==> src/rtl/superh16_pkg.sv <==
// Shared types for the SuperH16 writeback path.
//   wb_entry_t : one execution-unit result as buffered and written back
//   idx_bits() : index width for an N-entry selector, never zero
package superh16_pkg;

    localparam int unsigned XLEN          = 64;
    localparam int unsigned PHYS_REG_BITS = 7;
    localparam int unsigned ROB_IDX_BITS  = 6;
    localparam int unsigned EXC_CODE_BITS = 8;

    typedef struct packed {
        logic [XLEN-1:0]          result;
        logic [PHYS_REG_BITS-1:0] dst_tag;
        logic [ROB_IDX_BITS-1:0]  rob_idx;
        logic                     exception;
        logic [EXC_CODE_BITS-1:0] exception_code;
    } wb_entry_t;

    function automatic int unsigned idx_bits(input int unsigned n);
        return (n > 1) ? $clog2(n) : 1;
    endfunction

endpackage

==> src/rtl/superh16_wb_fifo.sv <==
// Per-source result FIFO for the writeback arbiter.
//   clk, rst_n : clock, synchronous active-low reset
//   flush      : empty the FIFO; a push in the same cycle is discarded
//   push       : write push_entry (accepted when not full, or when full and popped)
//   pop        : remove the head entry (ignored when empty)
//   head       : current head entry (undefined when empty)
//   empty      : no entries stored
//   count      : registered occupancy, 0..DEPTH
//   drop       : push rejected because the FIFO was full and not popped
module superh16_wb_fifo
    import superh16_pkg::*;
#(
    parameter int unsigned DEPTH = 4,
    localparam int unsigned CNT_W = $clog2(DEPTH) + 1
) (
    input  logic             clk,
    input  logic             rst_n,
    input  logic             flush,
    input  logic             push,
    input  wb_entry_t        push_entry,
    input  logic             pop,
    output wb_entry_t        head,
    output logic             empty,
    output logic [CNT_W-1:0] count,
    output logic             drop
);

    localparam int unsigned PTR_W = $clog2(DEPTH);
    localparam logic [CNT_W-1:0] FULL_CNT = CNT_W'(DEPTH);

    wb_entry_t        mem_q [DEPTH];
    logic [PTR_W-1:0] rd_ptr_q, wr_ptr_q;
    logic [CNT_W-1:0] count_q, count_d;
    logic             do_push, do_pop;

    always_comb begin
        do_pop  = pop && (count_q != '0);
        // A full FIFO still accepts when its head leaves in the same cycle.
        do_push = push && !flush && ((count_q != FULL_CNT) || do_pop);
        drop    = push && !flush && !do_push;

        count_d = count_q;
        if (do_push && !do_pop) begin
            count_d = count_q + CNT_W'(1);
        end else if (!do_push && do_pop) begin
            count_d = count_q - CNT_W'(1);
        end
    end

    always_ff @(posedge clk) begin
        if (!rst_n || flush) begin
            rd_ptr_q <= '0;
            wr_ptr_q <= '0;
            count_q  <= '0;
        end else begin
            if (do_push) begin
                wr_ptr_q <= wr_ptr_q + PTR_W'(1);
            end
            if (do_pop) begin
                rd_ptr_q <= rd_ptr_q + PTR_W'(1);
            end
            count_q <= count_d;
        end
    end

    // Storage needs no reset; occupancy is tracked by count_q.
    always_ff @(posedge clk) begin
        if (rst_n && do_push) begin
            mem_q[wr_ptr_q] <= push_entry;
        end
    end

    assign head  = mem_q[rd_ptr_q];
    assign empty = (count_q == '0);
    assign count = count_q;

endmodule

==> src/rtl/superh16_wb_arbiter.sv <==
// Writeback arbiter: buffers execution-unit results per source and grants up
// to NUM_WB FIFO heads per cycle, round-robin, onto registered writeback ports.
//   clk, rst_n          : clock, synchronous active-low reset
//   flush               : drop all buffered results and clear the ports
//   src_*               : per-source result interface (valid, data, tag, ROB, exception)
//   src_stall           : per-source throttle, high when at most one slot is free
//   wb_*                : registered writeback ports (PRF write, ROB completion, wakeup)
//   wb_rf_we            : wb_valid masked by wb_exception
//   overflow_err        : sticky, a result was dropped on a full FIFO
module superh16_wb_arbiter
    import superh16_pkg::*;
#(
    parameter int unsigned NUM_SRC    = 4,
    parameter int unsigned NUM_WB     = 2,
    parameter int unsigned FIFO_DEPTH = 4
) (
    input  logic                                       clk,
    input  logic                                       rst_n,
    input  logic                                       flush,
    input  logic [NUM_SRC-1:0]                         src_valid,
    input  logic [NUM_SRC-1:0][XLEN-1:0]               src_result,
    input  logic [NUM_SRC-1:0][PHYS_REG_BITS-1:0]      src_dst_tag,
    input  logic [NUM_SRC-1:0][ROB_IDX_BITS-1:0]       src_rob_idx,
    input  logic [NUM_SRC-1:0]                         src_exception,
    input  logic [NUM_SRC-1:0][EXC_CODE_BITS-1:0]      src_exception_code,
    output logic [NUM_SRC-1:0]                         src_stall,
    output logic [NUM_WB-1:0]                          wb_valid,
    output logic [NUM_WB-1:0]                          wb_rf_we,
    output logic [NUM_WB-1:0][XLEN-1:0]                wb_result,
    output logic [NUM_WB-1:0][PHYS_REG_BITS-1:0]       wb_dst_tag,
    output logic [NUM_WB-1:0][ROB_IDX_BITS-1:0]        wb_rob_idx,
    output logic [NUM_WB-1:0]                          wb_exception,
    output logic [NUM_WB-1:0][EXC_CODE_BITS-1:0]       wb_exception_code,
    output logic                                       overflow_err
);

    localparam int unsigned SRC_W = idx_bits(NUM_SRC);
    localparam int unsigned CNT_W = $clog2(FIFO_DEPTH) + 1;
    // One spare slot absorbs the result already in flight from a 1-cycle unit.
    localparam logic [CNT_W-1:0] STALL_CNT = CNT_W'(FIFO_DEPTH - 1);

    wb_entry_t [NUM_SRC-1:0]            push_entry;
    wb_entry_t [NUM_SRC-1:0]            head;
    logic      [NUM_SRC-1:0]            fifo_empty;
    logic      [NUM_SRC-1:0]            grant;
    logic      [NUM_SRC-1:0]            drop;
    logic      [NUM_SRC-1:0][CNT_W-1:0] fifo_count;

    logic      [NUM_WB-1:0]             port_vld;
    logic      [NUM_WB-1:0][SRC_W-1:0]  port_src;
    logic      [SRC_W-1:0]              rr_ptr_q, rr_ptr_d;
    logic      [SRC_W-1:0]              scan_idx, last_src;
    int unsigned                        n_grant;

    logic      [NUM_WB-1:0]             wb_valid_q, wb_valid_d;
    wb_entry_t [NUM_WB-1:0]             wb_entry_q, wb_entry_d;
    logic                               overflow_err_q;

    // ---------------------------------------------------------------------
    // Per-source FIFOs
    // ---------------------------------------------------------------------
    for (genvar i = 0; i < NUM_SRC; i++) begin : g_src
        assign push_entry[i] = '{
            result:         src_result[i],
            dst_tag:        src_dst_tag[i],
            rob_idx:        src_rob_idx[i],
            exception:      src_exception[i],
            exception_code: src_exception_code[i]
        };

        superh16_wb_fifo #(
            .DEPTH (FIFO_DEPTH)
        ) u_fifo (
            .clk        (clk),
            .rst_n      (rst_n),
            .flush      (flush),
            .push       (src_valid[i]),
            .push_entry (push_entry[i]),
            .pop        (grant[i]),
            .head       (head[i]),
            .empty      (fifo_empty[i]),
            .count      (fifo_count[i]),
            .drop       (drop[i])
        );

        assign src_stall[i] = (fifo_count[i] >= STALL_CNT);
    end

    // ---------------------------------------------------------------------
    // Round-robin multi-grant: walk sources from rr_ptr, hand the k-th
    // non-empty head to port k until the ports run out.
    // ---------------------------------------------------------------------
    always_comb begin
        grant    = '0;
        port_vld = '0;
        port_src = '0;
        n_grant  = 0;
        scan_idx = '0;
        last_src = rr_ptr_q;

        for (int unsigned k = 0; k < NUM_SRC; k++) begin
            scan_idx = SRC_W'((32'(rr_ptr_q) + k) % NUM_SRC);
            if (!fifo_empty[scan_idx] && (n_grant < NUM_WB)) begin
                grant[scan_idx] = 1'b1;
                for (int unsigned w = 0; w < NUM_WB; w++) begin
                    if (n_grant == w) begin
                        port_vld[w] = 1'b1;
                        port_src[w] = scan_idx;
                    end
                end
                n_grant  = n_grant + 1;
                last_src = scan_idx;
            end
        end

        rr_ptr_d = rr_ptr_q;
        if ((|grant) && !flush) begin
            rr_ptr_d = (last_src == SRC_W'(NUM_SRC - 1)) ? '0 : last_src + SRC_W'(1);
        end
    end

    // ---------------------------------------------------------------------
    // Writeback port next-state: ungranted ports and flushes carry zeros.
    // ---------------------------------------------------------------------
    always_comb begin
        wb_valid_d = '0;
        wb_entry_d = '0;
        for (int unsigned w = 0; w < NUM_WB; w++) begin
            if (port_vld[w] && !flush) begin
                wb_valid_d[w] = 1'b1;
                wb_entry_d[w] = head[port_src[w]];
            end
        end
    end

    always_ff @(posedge clk) begin
        if (!rst_n) begin
            rr_ptr_q       <= '0;
            wb_valid_q     <= '0;
            wb_entry_q     <= '0;
            overflow_err_q <= 1'b0;
        end else begin
            rr_ptr_q       <= rr_ptr_d;
            wb_valid_q     <= wb_valid_d;
            wb_entry_q     <= wb_entry_d;
            overflow_err_q <= overflow_err_q | (|drop);
        end
    end

    // ---------------------------------------------------------------------
    // Output unpacking
    // ---------------------------------------------------------------------
    for (genvar w = 0; w < NUM_WB; w++) begin : g_wb
        assign wb_result[w]         = wb_entry_q[w].result;
        assign wb_dst_tag[w]        = wb_entry_q[w].dst_tag;
        assign wb_rob_idx[w]        = wb_entry_q[w].rob_idx;
        assign wb_exception[w]      = wb_entry_q[w].exception;
        assign wb_exception_code[w] = wb_entry_q[w].exception_code;
        assign wb_rf_we[w]          = wb_valid_q[w] & ~wb_entry_q[w].exception;
    end

    assign wb_valid     = wb_valid_q;
    assign overflow_err = overflow_err_q;

endmodule
==> config.mk <==
export PLATFORM = ihp-sg13g2
export DESIGN_NAME = superh16_wb_arbiter
export DESIGN_NICKNAME = d
export VERILOG_FILES = /design/src/rtl/superh16_pkg.sv /design/src/rtl/superh16_wb_fifo.sv /design/src/rtl/superh16_wb_arbiter.sv
export SDC_FILE = /design/constraint.sdc
export NUM_CORES = 2
export LEC_CHECK = 0
export BUFFER_PORTS_ARGS = -buffer_cell sg13g2_buf_4
export CORE_UTILIZATION = 60
export DETAILED_ROUTE_END_ITERATION = 7
export GPL_TIMING_DRIVEN = 1
export HOLD_SLACK_MARGIN = 0.08
export MAX_ROUTING_LAYER = Metal4
export PLACE_DENSITY = 0.83
export SETUP_SLACK_MARGIN = 0.02
export SLEW_MARGIN = 5
export SYNTH_ARGS = -nofsm -noshare
export SYNTH_HDL_FRONTEND = slang
export SYNTH_HIERARCHICAL = 1
export SYNTH_SLANG_ARGS = --single-unit
==> constraint.sdc <==
create_clock -name clk -period 2.22 [get_ports clk]
set_input_delay 0.333 -clock clk [delete_from_list [all_inputs] [get_ports clk]]
set_output_delay 0.333 -clock clk [all_outputs]
set_load 0.03 [all_outputs]
==> impl_metrics.ini <==
[logic_synthesis]
synth_compound_area_share_pct = 0.571
ys.flop_type = dfrbpq_1
ys_types = 37
synth.mux.area_fraction_pct = 31.2
netlist_area_um2 = 133000
synthTopCellsByCount = dfrbpq_1, mux2_1, mux4_1
yosys.area.top_type = dfrbpq_1
synth_comb_area_leader = multiplexers
synth_warnings = 7
yosys.area_share.simple_pct = 5.21
netlist_top_cells_area = dfrbpq_1, mux2_1, mux4_1
postSynthAreaPerCell_um2 = 28.8
synth_seq_cells = 1589
yosysSeqAreaShare_pct = 58.6
yosysTopAreaCellShare_pct = 58.6
synthXorXnorAreaFrac_pct = 0.197
synthCells = 4608
synth.most_common_cell = dfrbpq_1

[worst_setup_path]
criticalPathCategory = reg -> reg
worstPathArrival_ns = 2.45
start_kind = register
critPathMaxFanout = 8
crit_required_ns = 2.53
cp-end-kind = register

[floorplanning]
n_tap_cell = 0
io_pins = 532
initial_utilization_pct = 60.3
fp.coreArea_um2 = 220000
num_rows = 124
die_area_um2 = 255000
dieHeight_um = 505
die_w_um = 505

[place]
place_area_um2 = 154000
place_hpwl_mm = 223
port_buffers = 531
gp_congestion = 0.676

[clock_tree]
cts_max_path_buffers = 4
htree_num_levels = 5
cts_sinks = 1589
clk_latency_ns = 0.44
cts_buffers = 248
root_buffer = buf_16
path_clk_slew_ns = 0.03
cts_tree = done

[power]
vdd_ir_drop_max_mv = 13.8
power.leakage_uw = 4.67
pwr_density_cell_nw_per_um2 = 428

[global_route]
track_usage_pct = 20.6
overflow = 0
grt_pass1_vias = 51900
antenna_found_initial = 3
grt_max_degree = 17
grt_pass1_wl_mm = 442

[sta]
fin_crit_sh_pct = 96.4
finalMaxSlewViolations = 0
tightestPinTransition_ns = 0.438
fin_tns_setup_ns = 0
final_hold_viol_count = 0
rsz0062_at_grt = yes
clock_skew_ns = 0.0189
drv_fanout = 1
setup_viol = 0
slew_headroom_pct = 82.5
fmax_mhz = 467
period_minus_slack_ns = 2.14
hold-worst-slack_ns = 0.203

[routing]
drt-vias-per-instance = 6.42
post_drt_wl_per_cell_um = 39.8
ant_nets = 0
dr.first_iter.drc_count = 3484
dr.pass1.iters = 5
drc = 0
vias = 49100
wl_mm = 304

[min_path]
worstHoldPathType = in -> reg

[cells_and_area]
fin_area_um2 = 171000
layout.area.seq_um2 = 77800
drive_above_1_share_pct = 15.4
areaGrowthSynthToFinish_pct = 29.1
final_nets = 7992
multi_input_area_um2 = 49300
n_fill_cell = 7242

[outcome]
violations = max-fanout violations
status = finished, violations left

[flow_run]
maxCapViolCount = 0
[cell type report]
class / count / area share, %
diodes: 3 / 0.00953
clock buffers: 256 / 6.76
inverters: 17 / 0.0582
multi-input cells: 2601 / 28.8
flip-flops and latches: 1589 / 45.4
tie cells: 1589 / 6.73
repair buffers: 1595 / 12.2
[logic make-up after synthesis]
logic type / Yosys count
AO/OA/AOI/OAI: 72
XOR/XNOR: 18
buffers and inverters: 413
flip-flops: 1589
multiplexers: 1806
other: 5
AND/OR/NAND/NOR: 705
[sequential cells by signal (all words and copies together), names as in the netlist, named ones only]
signal / count
wb_exception: 2
wb_result: 128
wb_dst_tag: 14
g_src.u_fifo/rd_ptr_q: 8
g_src.u_fifo/count: 12
wb_exception_code: 16
g_src.u_fifo/wr_ptr_q: 8
rr_ptr_q: 2
wb_rob_idx: 12
wb_valid: 2
overflow_err: 1
g_src.u_fifo/mem_q: 1376
[cells in the final DEF, fill, tap and decap left out, types with 6 or more instances in the layout]
master         instances
a21o_1                 7
a21oi_1               25
a221oi_1               9
and2_1                93
and3_1                 9
buf_1                349
buf_16               262
buf_2                196
buf_4                635
buf_8                 65
dfrbpq_1            1588
dlygate4sd3_1        344
inv_1                 15
mux2_1              1376
mux4_1               430
nand2_1               22
nand2b_1              18
nand3_1              190
nand3b_1               9
nand4_1              267
nor2_1                46
nor2b_1               14
nor3_1                 6
o21ai_1               21
tiehi               1589
xnor2_1               13
[power by group]
group,switching (uW),internal [uW],total (uW)
Combinational,2450,3190,5640
Sequential,784,41400,42200
Clock,8680,16700,25400
[worst paths after layout]
check,startpoint,to,slack (ns),cells past startpoint
max,g_src[1].u_fifo/count[1]$_SDFFE_PP0P_,g_src[0].u_fifo/mem_q[3][32]$_DFFE_PP_,0.08,13
max reg2reg,g_src[1].u_fifo/count[1]$_SDFFE_PP0P_,g_src[0].u_fifo/mem_q[3][32]$_DFFE_PP_,0.08,13
min reg2reg,g_src[3].u_fifo/mem_q[2][44]$_DFFE_PP_,g_src[3].u_fifo/mem_q[2][44]$_DFFE_PP_,0.31,1
min,rst_n,g_src[0].u_fifo/count[0]$_SDFFE_PP0P_,0.20,3
[timing repair]
action	4_1_cts	5_1_grt
hold buffers	344	0
pin swaps	5	19
endpoints found under the hold margin	1376	0
gates resized for setup	9	59
setup buffers	7	16
endpoints found under the setup margin	386	1173
gates cloned	0	0
[routing by layer]
metal / track usage [%] / wire length (um)
Metal2: 37.2 / 158000
Metal5: - / 0
Metal3: 23.3 / 131000
Metal4: 0.779 / 15000
[worst max-delay path, stage by stage, from the launching register on]
cell,delay [ns]
dfrbpq_1,0.19
nor3_2,0.14
buf_2,0.15
buf_2,0.14
o21ai_1,0.08
and2_1,0.09
a221oi_1,0.24
nor2_2,0.09
a21oi_2,0.14
nand4_1,0.17
buf_1,0.13
buf_8,0.10
buf_1,0.19
mux2_1,0.18
[stage by stage]
stage / worst slack (ns) / utilization [%] / power [uW] / std cells
CTS: 0.0221 / 77.7 / 73000 / 7632
detailed placement: -0.103 / 69.8 / 47400 / 7025
finish: 0.0798 / 77.8 / 73300 / 7650
global placement: -0.0893 / 69.8 / 47200 / 7024
global route: -0.0135 / 77.8 / 74700 / 7648
floorplan: 0.243 / - / 45600 / 6192
Note: power is estimated with default switching activity, not from simulation.
